===== config.mk =====
export PLATFORM = ihp-sg13g2
export DESIGN_NAME = matrix_stream_loader
export DESIGN_NICKNAME = d
export VERILOG_FILES = /design/src/rtl/matrix_stream_loader.sv
export SDC_FILE = /design/constraint.sdc
export NUM_CORES = 1
export LEC_CHECK = 0
export BUFFER_PORTS_ARGS = -buffer_cell sg13g2_buf_2
export CORE_MARGIN = 35
export CORE_UTILIZATION = 38
export CTS_CLUSTER_DIAMETER = 40
export DETAILED_ROUTE_END_ITERATION = 16
export RECOVER_POWER = 25
export SLEW_MARGIN = 20
export SYNTH_ARGS = -nofsm -noshare
export SYNTH_HDL_FRONTEND = slang
export SYNTH_SLANG_ARGS = --single-unit
export TNS_END_PERCENT = 100

===== constraint.sdc =====
create_clock -name clk -period 1 [get_ports clk]
set_input_delay 0.2 -clock clk [delete_from_list [all_inputs] [get_ports clk]]
set_output_delay 0.2 -clock clk [all_outputs]
set_load 0.01 [all_outputs]

===== src/rtl/matrix_stream_loader.sv =====
// Collects a row-major element stream into a registered square matrix and
// hands it downstream with a valid/ready handshake; flags in_last misplacement.
module matrix_stream_loader #(
  parameter int MATRIX_SIZE = 3,
  parameter int WORD_LENGTH = 8
) (
  input  logic                   clk,
  input  logic                   rst_n,
  input  logic [WORD_LENGTH-1:0] in_data,
  input  logic                   in_valid,
  output logic                   in_ready,
  input  logic                   in_last,
  output logic [WORD_LENGTH-1:0] A [0:MATRIX_SIZE-1][0:MATRIX_SIZE-1],
  output logic                   A_valid,
  input  logic                   A_ready,
  output logic                   frame_err,
  input  logic                   err_clr
);

  localparam int CW = (MATRIX_SIZE > 2) ? $clog2(MATRIX_SIZE) : 1;
  localparam logic [CW-1:0] LAST_IDX = CW'(MATRIX_SIZE - 1);

  localparam logic [0:0] ST_LOAD = 1'b0;
  localparam logic [0:0] ST_FULL = 1'b1;

  logic [0:0]             r_state;
  logic [CW-1:0]          r_row;
  logic [CW-1:0]          r_col;
  logic [WORD_LENGTH-1:0] r_mat [0:MATRIX_SIZE-1][0:MATRIX_SIZE-1];
  logic                   r_frame_err;

  logic w_accept;
  logic w_final;
  logic w_frame_bad;

  assign w_accept    = in_valid && (r_state == ST_LOAD);
  assign w_final     = (r_row == LAST_IDX) && (r_col == LAST_IDX);
  assign w_frame_bad = w_accept && (w_final ? !in_last : in_last);

  // An early in_last rewinds to (0,0), dropping the partial matrix.
  always_ff @(posedge clk or negedge rst_n) begin
    if (!rst_n) begin
      r_state <= ST_LOAD;
      r_row   <= '0;
      r_col   <= '0;
    end else if (r_state == ST_LOAD) begin
      if (w_accept) begin
        if (w_final) begin
          r_state <= ST_FULL;
          r_row   <= '0;
          r_col   <= '0;
        end else if (in_last) begin
          r_row <= '0;
          r_col <= '0;
        end else if (r_col == LAST_IDX) begin
          r_col <= '0;
          r_row <= r_row + 1'b1;
        end else begin
          r_col <= r_col + 1'b1;
        end
      end
    end else if (A_ready) begin
      r_state <= ST_LOAD;
      r_row   <= '0;
      r_col   <= '0;
    end
  end

  always_ff @(posedge clk or negedge rst_n) begin
    if (!rst_n) begin
      for (int r = 0; r < MATRIX_SIZE; r++) begin
        for (int c = 0; c < MATRIX_SIZE; c++) begin
          r_mat[r][c] <= '0;
        end
      end
    end else if (w_accept) begin
      r_mat[r_row][r_col] <= in_data;
    end
  end

  // A set event in the same cycle as err_clr keeps the flag raised.
  always_ff @(posedge clk or negedge rst_n) begin
    if (!rst_n) begin
      r_frame_err <= 1'b0;
    end else if (w_frame_bad) begin
      r_frame_err <= 1'b1;
    end else if (err_clr) begin
      r_frame_err <= 1'b0;
    end
  end

  assign in_ready  = (r_state == ST_LOAD);
  assign A_valid   = (r_state == ST_FULL);
  assign A         = r_mat;
  assign frame_err = r_frame_err;

endmodule


# After elaboration in Yosys (flattened, before gate mapping)
# Index checks and enable logic that the tools add are counted.
word_totals:
  in_bits: 14
  ff_bits: 78
  elab_cells: 59
classes:
  n_mux: 23
  reduce_logical: 11
  magnitude_cmp: 4
  eq_ne: 3
  n_bitwise: 3
  add_sub_neg: 2
ops:
  columns: ["operator", "n"]
  rows:
  - ["72-bit bitwise mux", 1]
  - ["24-bit demux with 2-bit select", 1]
  - ["24-bit 2-to-1 mux", 1]
  - ["2-bit 2-to-1 mux", 11]
  - ["8-bit demux with 2-bit select", 1]
  - ["8-bit 2-to-1 mux", 1]
  - ["1-bit 2-to-1 mux", 7]
  - ["3-bit greater-or-equal comparator, second input constant", 2]
  - ["3-bit by 1-bit less-than comparator with 1-bit output, second input constant", 2]
  - ["2-bit NOT with 3-bit output", 2]
  - ["1-bit logical AND", 5]
  - ["2-bit by 1-bit adder with 2-bit output, second input constant", 2]
  - ["2-bit equality test, second input constant", 2]
  - ["2-bit nonzero test", 2]
  - ["4-bit nonzero test", 1]
  - ["3-bit AND reduction", 1]
  - ["2-bit != test, second input constant", 1]
  - ["2-bit AND reduction", 1]
  - ["1-bit zero test", 1]
  - ["1-bit NOT", 1]

# Depth between registers and ports, before layout
# Gate-level depths: netlist of run 1.
logic_depth:
  ltp_word: 8
  mapped_depth: 6
  depth_no_buf: 3

# Worst setup path before layout of run 1
# OpenSTA, ideal clock, no wires.
synth_timing:
  kind: "register -> register"
  start: "register r_state (netlist: A_valid)"
  end: "register r_mat (netlist bit A[10])"
  synth_period_minus_slack_ns: 0.892
  n_path_buf: 3
  setup_time_ns: 0.118
  t_required_ns: 0.882
  arrival_ns: 0.774
  slack_ns: 0.108
  stages_incl_launch_ff: 7
  path_cell_list: "dfrbpq_1 -> buf_8 -> nor2b_2 -> buf_8 -> nand3_1 -> buf_4 -> mux2_1"
synth_via:
  elab_chain_cells: 2
synth_lines:
  columns: ["item", "line_no", "text"]
  rows:
  - ["start: declaration", "26", "logic [0:0] r_state;"]
  - ["start signal: assignment", "43", "r_state <= ST_LOAD;"]
  - ["start signal: assignment", "49", "r_state <= ST_FULL;"]
  - ["start signal: assignment", "63", "r_state <= ST_LOAD;"]
  - ["1-bit NOT", "36", "assign w_accept = in_valid && (r_state == ST_LOAD);"]
  - ["1-bit logical AND", "36", null]
  - ["end signal: indexed assignment", "77", "r_mat[r_row][r_col] <= in_data;"]
  - ["end: declaration", "29", "logic [WORD_LENGTH-1:0] r_mat [0:MATRIX_SIZE-1][0:MATRIX_SIZE-1];"]
# No other way between the ends.
# A chain may end at the register's enable or synchronous reset.

# Final worst setup path of run 1
layout_timing:
  start: "register r_row[1]"
  end: "register r_mat (netlist bit A[13])"
layout_via:
  elab_chain_cells: 6
layout_lines:
  columns: ["item", "line_no", "text"]
  rows:
  - ["start: declaration", "27", "logic [CW-1:0] r_row;"]
  - ["start signal: assignment", "57", "r_row <= r_row + 1'b1;"]
  - ["2-bit NOT with 3-bit output (implied by the code) *", "77", null]
  - ["3-bit greater-or-equal comparator (implied by the code) / 3-bit by 1-bit less-than comparator with 1-bit output (equally long branches)", "77", null]
  - ["1-bit logical AND (implied by the code)", "77", null]
  - ["24-bit 2-to-1 mux (implied by the code)", "77", null]
  - ["24-bit demux with 2-bit select *", "77", null]
  - ["72-bit bitwise mux *", "77", null]
# Mark *: on every way between the ends. The rest lies on a longest branch, timed or not.

==> results of run 1 <==
[cell families after synthesis]
group	count (synthesis)
buffers and inverters	14
AO/OA/AOI/OAI	8
multiplexers	74
flip-flops	78
AND/OR/NAND/NOR	27
[worst paths after layout]
path,from,to,slack [ps],cells past startpoint
setup / recovery,r_row[1]$_DFFE_PN0P_,A[13]$_DFFE_PN0P_,60,4
hold / removal,A_ready,A_valid$_DFF_PN0_,30,2
setup reg to reg,r_row[1]$_DFFE_PN0P_,A[13]$_DFFE_PN0P_,60,4
hold reg to reg,A[65]$_DFFE_PN0P_,A[65]$_DFFE_PN0P_,320,1
max in group asynchronous,rst_n,A[21]$_DFFE_PN0P_,300,3
min in group asynchronous,rst_n,A[32]$_DFFE_PN0P_,190,1
[cell type report]
| type | count | area, sq um |
|---|---|---|
| Sequential cell | 78 | 3820 |
| Multi-Input combinational cell | 109 | 1710 |
| Clock inverter | 2 | 10.9 |
| Fill cell | 776 | 7170 |
| Clock buffer | 17 | 392 |
| Inverter | 3 | 18.1 |
| Timing Repair Buffer | 130 | 1220 |
[worst max-delay path, delay by kind of cell (launching register included)]
family	cells	cell delay (ps)
multiplexers	1	140
buffers and inverters	1	150
flip-flops	1	230
AND/OR/NAND/NOR	2	310
[cell usage in the layout (no fill, tap or decap), types with 2 or more instances in the layout]
| cell | n |
|---|---|
| nand2b_1 | 2 |
| a21o_1 | 2 |
| buf_4 | 12 |
| dfrbpq_1 | 77 |
| and4_1 | 2 |
| mux2_1 | 74 |
| buf_1 | 27 |
| buf_2 | 90 |
| nor2b_2 | 5 |
| a22oi_1 | 2 |
| o21ai_1 | 4 |
| inv_1 | 4 |
| nand3_1 | 10 |
| nand3b_1 | 3 |
| buf_8 | 18 |
[layer usage]
metal,track usage,up-vias,wire (um)
Metal1,-,1062,-
Metal2,0.105,888,6070
Metal3,0.0881,10,6760
Metal4,0,0,76
Metal5,0,-,0
[per-stage QoR]
stage                     setup WS (ps)  hold WS [ps]
final                              59.5          32.4
after global routing              -7.79          26.8
after CTS                        -0.302          21.5
after detailed placement          -35.8           309
after global placement            -49.1           303
after floorplan                     108           274
[sequential cells by signal (all words and copies together) (netlist names)]
signal and cells:
A 72, frame_err 1, r_col 2, A_valid 1
r_row 2
[power by group through the flow]
| stage | combinational (mW) | clock, mW | sequential, mW |
|---|---|---|---|
| after detailed placement | 1.54 | 0 | 5.54 |
| after floorplan | 0.487 | 0 | 5.66 |
| after global placement | 1.51 | 0 | 5.54 |
| after global routing | 1.62 | 2.18 | 5.56 |
| after CTS | 1.54 | 2.05 | 5.51 |
| final | 1.48 | 2.01 | 5.50 |
[what timing repair did]
item / 4_1_cts / 5_1_grt
endpoints found under the setup margin: 3 / 42
setup buffers: 0 / 2
resized for setup: 4 / 6
==> results.sh, run 1 <==
export IMPL_synthFlopType="dfrbpq_1"
export IMPL_cts_tree="built"
export IMPL_cp_cell_sequence="nor2b_2, nand3_1, buf_4, mux2_1"
export IMPL_rows=31
export IMPL_total_leakage_power_nw=500
export IMPL_p_int_mw=7.27
export IMPL_rsz0062_at_grt="yes"
export IMPL_io_pins=89
export IMPL_yosysTopAreaCellShare=0.669
export IMPL_finalCritPeriodShare=0.940
export IMPL_p_seq_frac=0.612
export IMPL_clockBufferDepth=2
export IMPL_routabilityCongestion=0.548
export IMPL_worst_pin_slew_ps=243
export IMPL_design_area_sq_um=7180
export IMPL_arrival_ps=1150
export IMPL_max_stage_delay_ps=230
export IMPL_worst_setup_path_start_kind="flop"
export IMPL_clkTransAtPathRegs_ps=30
export IMPL_crit_type="reg -> reg"
export IMPL_combPwrFrac=0.164
export IMPL_drc=0
export IMPL_dp_hpwl_mm=10.2
export IMPL_drtIter0Drc=81
export IMPL_max_cap_viol_count=0
export IMPL_wire_per_inst_um=38.1
export IMPL_final_max_slew_viol_count=0
export IMPL_cts_root_buffer="buf_4"
export IMPL_slew_headroom=0.903
export IMPL_start_util=0.398
export IMPL_area_growth_pct=25.7
export IMPL_synthCells=201
export IMPL_violations="fanout limit"
export IMPL_dp_cells=318
export IMPL_syn_nets=215
export IMPL_placed_area_sq_um=6770
export IMPL_grt_usage=0.0479
export IMPL_n_tap_cell=0
export IMPL_synth_area_sq_um=5710
export IMPL_yosys_warnings=1
export IMPL_synth_xor_area_frac=0
export IMPL_netlist_top_cells_area="dfrbpq_1 (67%), mux2_1 (24%), buf_4 (2.0%), nand3_1 (1.6%), buf_8 (0.83%)"
export IMPL_power_switching_mw=1.71
export IMPL_power_density_nw_per_um2=1250
export IMPL_grt_start_max_net_pins=17
export IMPL_antenna_found_initial=0
export IMPL_utilization=0.500
export IMPL_grt_pass1_vias=2219
export IMPL_grt_overflow_total=0
export IMPL_power_mw=8.98
export IMPL_power_frac_clock=0.223
export IMPL_drv_fanout=1
export IMPL_clock_latency_ps=330
export IMPL_tns_ps=0
export IMPL_dr_total_vias=1960
export IMPL_vias_per_cell=5.78
export IMPL_critPathCaptureType="flop"
export IMPL_core_sq_um=14300
export IMPL_dieArea_sq_um=37100
export IMPL_cp_slowest_cell="dfrbpq_1"
export IMPL_max_freq_mhz=1060
export IMPL_synth_comb_area_leader="multiplexers"
export IMPL_vdd_drop_max_v=0.0108
export IMPL_synth_compound_gate_area_share=0.0146
export IMPL_fin_nets=353
export IMPL_yosysMostFrequentCell="dfrbpq_1"
export IMPL_worstPathRequired_ps=1210
export IMPL_die_h_um=193
export IMPL_synth_seq_area_share=0.669
export IMPL_yosysTopAreaCell="dfrbpq_1"
export IMPL_cts_hold_buf=0
export IMPL_postSynthAreaPerCell_sq_um=28.4
export IMPL_setup_viol_count_final=0
export IMPL_routed_wl_mm=12.9
export IMPL_finalHoldViolations=0
export IMPL_grt_pass1_wl_mm=18.3
export IMPL_h_tree_depth=4
export IMPL_skew_ps=4.13
export IMPL_hp_class="in -> reg"
export IMPL_num_antenna_cells=0
export IMPL_cts_buffers=17
export IMPL_run_status="finished with violations"
export IMPL_instances_no_fill=339
export IMPL_drive_gt1_frac=0.378
export IMPL_port_buffers=88
export IMPL_synth_mux_area_fraction=0.235
export IMPL_firstDrtPassIters=4
export IMPL_post_synth_num_cell_types=18
export IMPL_clock_sinks=78
export IMPL_die_width_um=193
export IMPL_drtAntennaViolNets=0
export IMPL_synth_simple_area_share=0.0477
export IMPL_ys_seq_elements=78
export IMPL_switching_share=0.191
export IMPL_period_needed_ps=940
export IMPL_synth_top_cells_by_count="dfrbpq_1 (78), mux2_1 (74), nand3_1 (10), buf_4 (8)"
export IMPL_crit_fanout=5
(Power assumes the default switching activity.)
==> run 2, diff against run 1 <==
- CORE_UTILIZATION: 38 -> 52
- PLACE_DENSITY: not set -> 0.81
==> results.sh, run 2 (synthesized netlist as in run 1, its figures left out) <==
export IMPL_r2r_start="r_row[1]$_DFFE_PN0P_"
export IMPL_crit_fanout=7
export IMPL_cp_slowest_cell="dfrbpq_1"
export IMPL_max_stage_delay_ps=230
export IMPL_firstDrtPassIters=4
export IMPL_drtIter0Drc=63
export IMPL_placed_area_sq_um=6750
export IMPL_io_pins=89
export IMPL_grt_overflow_total=0
export IMPL_finalHoldViolations=0
export IMPL_h_tree_depth=4
export IMPL_arrival_ps=1180
export IMPL_die_width_um=175
export IMPL_dieArea_sq_um=30500
export IMPL_dp_hpwl_mm=10.0
export IMPL_power_frac_clock=0.220
export IMPL_finalCritPeriodShare=0.965
export IMPL_clkTransAtPathRegs_ps=30
export IMPL_grt_start_max_net_pins=17
export IMPL_port_buffers=88
export IMPL_cp_cell_sequence="nor2b_2, nand3_1, buf_4, mux2_1"
export IMPL_rr_endpoint="A[13]$_DFFE_PN0P_"
export IMPL_crit_type="reg -> reg"
export IMPL_rows=26
export IMPL_violations="fanout limit"
export IMPL_combPwrFrac=0.164
export IMPL_run_status="finished with violations"
export IMPL_die_h_um=175
export IMPL_wire_per_inst_um=36.0
export IMPL_metal2_length_mm=5.87
export IMPL_start_util=0.555
export IMPL_clock_latency_ps=330
export IMPL_tns_ps=0
export IMPL_cp_depth=4
export IMPL_utilization=0.695
export IMPL_fin_nets=356
export IMPL_max_cap_viol_count=0
export IMPL_design_area_sq_um=7150
export IMPL_setup_viol_count_final=0
export IMPL_grt_pass1_vias=2185
export IMPL_num_antenna_cells=0
export IMPL_drc=0
export IMPL_antenna_found_initial=0
export IMPL_dr_total_vias=1982
export IMPL_worstPathRequired_ps=1210
export IMPL_fill_cells=450
export IMPL_metal3_length_mm=6.40
export IMPL_vias_per_cell=5.80
export IMPL_cts_root_buffer="buf_4"
export IMPL_max_freq_mhz=1040
export IMPL_p_seq_frac=0.616
export IMPL_pre_cts_ws_ps=-9.71
export IMPL_power_switching_mw=1.69
export IMPL_worst_pin_slew_ps=246
export IMPL_grt_pass1_wl_mm=17.4
export IMPL_critPathCaptureType="flop"
export IMPL_n_tap_cell=0
export IMPL_final_max_slew_viol_count=0
export IMPL_core_sq_um=10300
export IMPL_routed_wl_mm=12.3
export IMPL_critical_path_top_delay_family="simple AND/OR/NAND/NOR gates"
export IMPL_largest_register_ff_count=72
export IMPL_drive_gt1_frac=0.365
export IMPL_period_needed_ps=965
export IMPL_clock_sinks=78
export IMPL_final_common_cell="buf_2"
export IMPL_total_leakage_power_nw=250
export IMPL_worst_setup_path_start_kind="flop"
export IMPL_p_int_mw=7.27
export IMPL_hp_class="in -> reg"
export IMPL_clockBufferDepth=2
export IMPL_rr_worst_depth=4
export IMPL_grt_usage=0.0536
export IMPL_slew_headroom=0.902
export IMPL_whs_ps=36.6
export IMPL_routabilityCongestion=0.551
export IMPL_cts_hold_buf=0
export IMPL_drtAntennaViolNets=0
export IMPL_endpoint="A[13]$_DFFE_PN0P_"
export IMPL_final_cell_mix="buf_2 (93), dfrbpq_1 (77), mux2_1 (74)"
export IMPL_r2r_setup_slack_ps=30
export IMPL_drv_fanout=1
export IMPL_cts_buffers=17
export IMPL_cp_startpoint="r_row[1]$_DFFE_PN0P_"
export IMPL_switching_share=0.189
export IMPL_vdd_drop_max_v=0.0108
export IMPL_skew_ps=2.47
export IMPL_path_buf_inv=1
export IMPL_cts_tree="built"
export IMPL_power_density_nw_per_um2=1250
export IMPL_area_growth_pct=25.2
export IMPL_timing_final_ws_setup_ps=34.6
export IMPL_wl_metal4_um=60
[run 2: cell types whose count changed in the layout (fill, tap and decap cells not counted), sizes merged]
cell  change
buf       +3
[run 2: layout make-up]
class | instances | area, sq um | share of cell area
clock inverter | 2 | 10.9 | 0.00152
multi-input combinational | 109 | 1710 | 0.240
sequential | 78 | 3820 | 0.535
timing repair buffer | 133 | 1190 | 0.167
clock buffer | 17 | 392 | 0.0548
inverter | 3 | 16.3 | 0.00228
[run 2: worst reg2reg max path: stages, from the launching register on]
cell      delay (ps)
dfrbpq_1         230
nor2b_2          170
nand3_1          160
buf_4            150
mux2_1           140
[run 2: per-stage QoR]
stage / total power [mW] / cells
floorplan: 6.14 / 201
global placement: 7.04 / 322
detailed placement: 7.09 / 322
CTS: 9.06 / 340
global route: 9.29 / 342
finish: 8.96 / 342
[run 2: power groups by stage]
stage | logic (mW) | registers (mW) | clock network [mW]
floorplan | 0.487 | 5.66 | 0
global placement | 1.49 | 5.55 | 0
detailed placement | 1.51 | 5.57 | 0
CTS | 1.52 | 5.54 | 2.00
global route | 1.60 | 5.59 | 2.11
finish | 1.47 | 5.52 | 1.97
[run 2: metal layers]
metal | vias up | part of all wire | track usage
Metal1 | 1061 | - | -
Metal2 | 903 | 0.48 | 0.117
Metal3 | 18 | 0.52 | 0.0989
Metal4 | 0 | 0.0049 | 0
Metal5 | - | 0 | 0
[run 2: how the worst min path moves through the flow]
stage,slack [ps],depth (start not counted),end,from
2_1_floorplan,270,1,A_valid$_DFF_PN0_,A_ready
3_3_place_gp,300,2,frame_err$_DFFE_PN0P_,frame_err$_DFFE_PN0P_
3_5_place_dp,310,2,frame_err$_DFFE_PN0P_,frame_err$_DFFE_PN0P_
4_1_cts,20,2,A_valid$_DFF_PN0_,A_ready
5_1_grt,9,2,A_valid$_DFF_PN0_,A_ready
6_report,40,2,A_valid$_DFF_PN0_,A_ready
[run 2: timing repair]
item | 4_1_cts | 5_1_grt
cloned | 0 | 0
setup buffers | 0 | 2
pin swaps | 0 | 2
setup endpoints to repair | 14 | 46
resized for setup | 2 | 4
==> run 3, diff against run 2 <==
- ABC_AREA: not set -> 1
- REMOVE_ABC_BUFFERS: not set -> 1
==> results.sh, run 3 <==
export IMPL_dr_total_vias=2637
export IMPL_vias_per_cell=5.87
export IMPL_violations="fanout limit"
export IMPL_hp_class="in -> reg"
export IMPL_drtIter0Drc=97
export IMPL_max_freq_mhz=1060
export IMPL_total_leakage_power_nw=259
export IMPL_switching_share=0.239
export IMPL_clkTransAtPathRegs_ps=30
export IMPL_max_cap_viol_count=0
export IMPL_grt_start_max_net_pins=17
export IMPL_largest_register_ff_count=72
export IMPL_worstPathRequired_ps=1190
export IMPL_critical_path_top_delay_family="buffers and inverters"
export IMPL_path_buf_inv=3
export IMPL_num_antenna_cells=0
export IMPL_post_synth_num_cell_types=16
export IMPL_power_switching_mw=2.62
export IMPL_power_frac_clock=0.183
export IMPL_port_buffers=88
export IMPL_n_tap_cell=0
export IMPL_netlist_top_cells_area="dfrbpq_1 (67%), o21ai_1 (12%), nand2_1 (10%), nand2_2 (1.7%), buf_8 (1.6%)"
export IMPL_synth_seq_area_share=0.665
export IMPL_drv_fanout=1
export IMPL_io_pins=89
export IMPL_cp_cell_sequence="inv_1, nor2_2, buf_2, nand2_2, buf_2, o21ai_1"
export IMPL_die_h_um=175
export IMPL_critPathCaptureType="flop"
export IMPL_ys_seq_elements=78
export IMPL_p_int_mw=8.32
export IMPL_start_util=0.538
export IMPL_drtAntennaViolNets=0
export IMPL_h_tree_depth=4
export IMPL_crit_type="reg -> reg"
export IMPL_final_common_cell="buf_2"
export IMPL_cts_tree="built"
export IMPL_core_sq_um=10700
export IMPL_wire_per_inst_um=31.3
export IMPL_worst_setup_path_start_kind="flop"
export IMPL_max_stage_delay_ps=230
export IMPL_dp_hpwl_mm=10.9
export IMPL_yosysTopAreaCell="dfrbpq_1"
export IMPL_worst_pin_slew_ps=252
export IMPL_run_status="finished with violations"
export IMPL_cts_root_buffer="buf_4"
export IMPL_drive_gt1_frac=0.341
export IMPL_fin_nets=463
export IMPL_yosysTopAreaCellShare=0.665
export IMPL_routed_wl_mm=14.0
export IMPL_synthCells=298
export IMPL_whs_ps=53.9
export IMPL_dieArea_sq_um=30700
export IMPL_vdd_drop_max_v=0.0125
export IMPL_firstDrtPassIters=4
export IMPL_synth_area_sq_um=5740
export IMPL_antenna_found_initial=0
export IMPL_final_cell_mix="buf_2 (106), nand2_1 (82), dfrbpq_1 (76), o21ai_1 (76), buf_1 (29)"
export IMPL_power_density_nw_per_um2=1510
export IMPL_period_needed_ps=944
export IMPL_cp_slowest_cell="dfrbpq_1"
export IMPL_yosys_warnings=1
export IMPL_crit_fanout=8
export IMPL_slew_headroom=0.900
export IMPL_clock_sinks=78
export IMPL_finalHoldViolations=0
export IMPL_grt_overflow_total=0
export IMPL_grt_pass1_wl_mm=20.0
export IMPL_rows=27
export IMPL_setup_viol_count_final=0
export IMPL_routabilityCongestion=0.543
export IMPL_grt_pass1_vias=2654
export IMPL_synth_top_cells_by_count="nand2_1 (83), dfrbpq_1 (78), o21ai_1 (76), inv_1 (16), nand2_2 (9)"
export IMPL_drc=0
export IMPL_yosysMostFrequentCell="nand2_1"
export IMPL_postSynthAreaPerCell_sq_um=19.3
export IMPL_cts_buffers=17
export IMPL_finalCritPeriodShare=0.944
export IMPL_grt_usage=0.0602
export IMPL_die_width_um=175
export IMPL_tns_ps=0
export IMPL_p_seq_frac=0.592
export IMPL_skew_ps=3.79
export IMPL_synthFlopType="dfrbpq_1"
export IMPL_arrival_ps=1140
export IMPL_combPwrFrac=0.225
export IMPL_clockBufferDepth=2
export IMPL_clock_latency_ps=340
export IMPL_area_growth_pct=26.5
export IMPL_final_max_slew_viol_count=0
export IMPL_cp_common_cell="buf_2"
## run 3: cell types whose count changed after synthesis, moves of 3 or more
| cell | delta |
|---|---|
| inv_1 | +13 |
| nor2b_1 | -4 |
| mux2_1 | -74 |
| nor2_2 | +7 |
| nand2_2 | +9 |
| nand2_1 | +83 |
| nand3_1 | -5 |
| o21ai_1 | +72 |
| nand3b_1 | -3 |
## run 3: layer usage
layer	GRT usage	wire length [um]	part of all wire
Metal5	0	21	0.0015
Metal3	0.103	6610	0.47
Metal4	0	160	0.011
Metal2	0.141	7250	0.52
## run 3: final cells by class
type / count / area (sq um)
timing repair buffer: 142 / 1290
inverter: 19 / 129
clock inverter: 2 / 10.9
multi-input combinational: 191 / 1620
sequential: 78 / 3820
clock buffer: 17 / 392
fill: 531 / 3410
## run 3: timing repair
| item | 4_1_cts | 5_1_grt |
|---|---|---|
| hold buffers | 0 | 1 |
| resized for setup | 0 | 8 |
| hold endpoints to repair | 0 | 1 |
| endpoints found under the setup margin | 0 | 52 |
| setup buffers | 0 | 5 |
## run 3: path summary, 6_finish.rpt
kind	cells after the start	endpoint	from	slack, ps
max in group asynchronous	3	A[58]$_DFFE_PN0P_	rst_n	250
max reg2reg	6	A[54]$_DFFE_PN0P_	r_col[1]$_DFFE_PN0P_	60
min reg2reg	2	A[64]$_DFFE_PN0P_	A[64]$_DFFE_PN0P_	290
max	6	A[54]$_DFFE_PN0P_	r_col[1]$_DFFE_PN0P_	60
min in group asynchronous	1	A[25]$_DFFE_PN0P_	rst_n	200
min	3	frame_err$_DFFE_PN0P_	err_clr	50
## run 3: kinds of logic (layout without fill, tap and decap cells)
logic type,after synthesis,count (layout),share of synthesized area
and+or+nand+nor,114,114,0.158
DFF,78,78,0.665
AOI/OAI and AO/OA,76,76,0.120
buffers and inverters,29,180,0.0537
xor gates and xnor gates,1,1,0.00253
## run 3: per-stage QoR
| stage | setup WS (ps) | power [mW] | util | cells | cell area (sq um) |
|---|---|---|---|---|---|
| 3_5_place_dp | 10.1 | 9.04 | 0.640 | 424 | 6830 |
| 4_1_cts | 1.75 | 11.0 | 0.678 | 443 | 7240 |
| 3_3_place_gp | 59.0 | 8.93 | 0.640 | 424 | 6830 |
| 2_1_floorplan | -48.5 | 7.45 | - | 288 | 5560 |
| 5_1_grt | -13.7 | 11.5 | 0.680 | 449 | 7270 |
| 6_report | 55.8 | 10.9 | 0.680 | 449 | 7270 |
## run 3: power by group through the flow
stage                     Combinational (mW)  Sequential (mW)  Clock (mW)
after floorplan                        0.766             6.68           0
after global placement                  2.46             6.47           0
after detailed placement                2.54             6.50           0
after CTS                               2.55             6.48        2.03
after global routing                    2.78             6.57        2.14
final                                   2.46             6.48        2.00
## run 3: worst reg2reg max path, stage by stage, from the launching register on
cell      delay, ps
dfrbpq_1        230
inv_1            90
nor2_2           80
buf_2           110
nand2_2          70
buf_2           120
o21ai_1         110
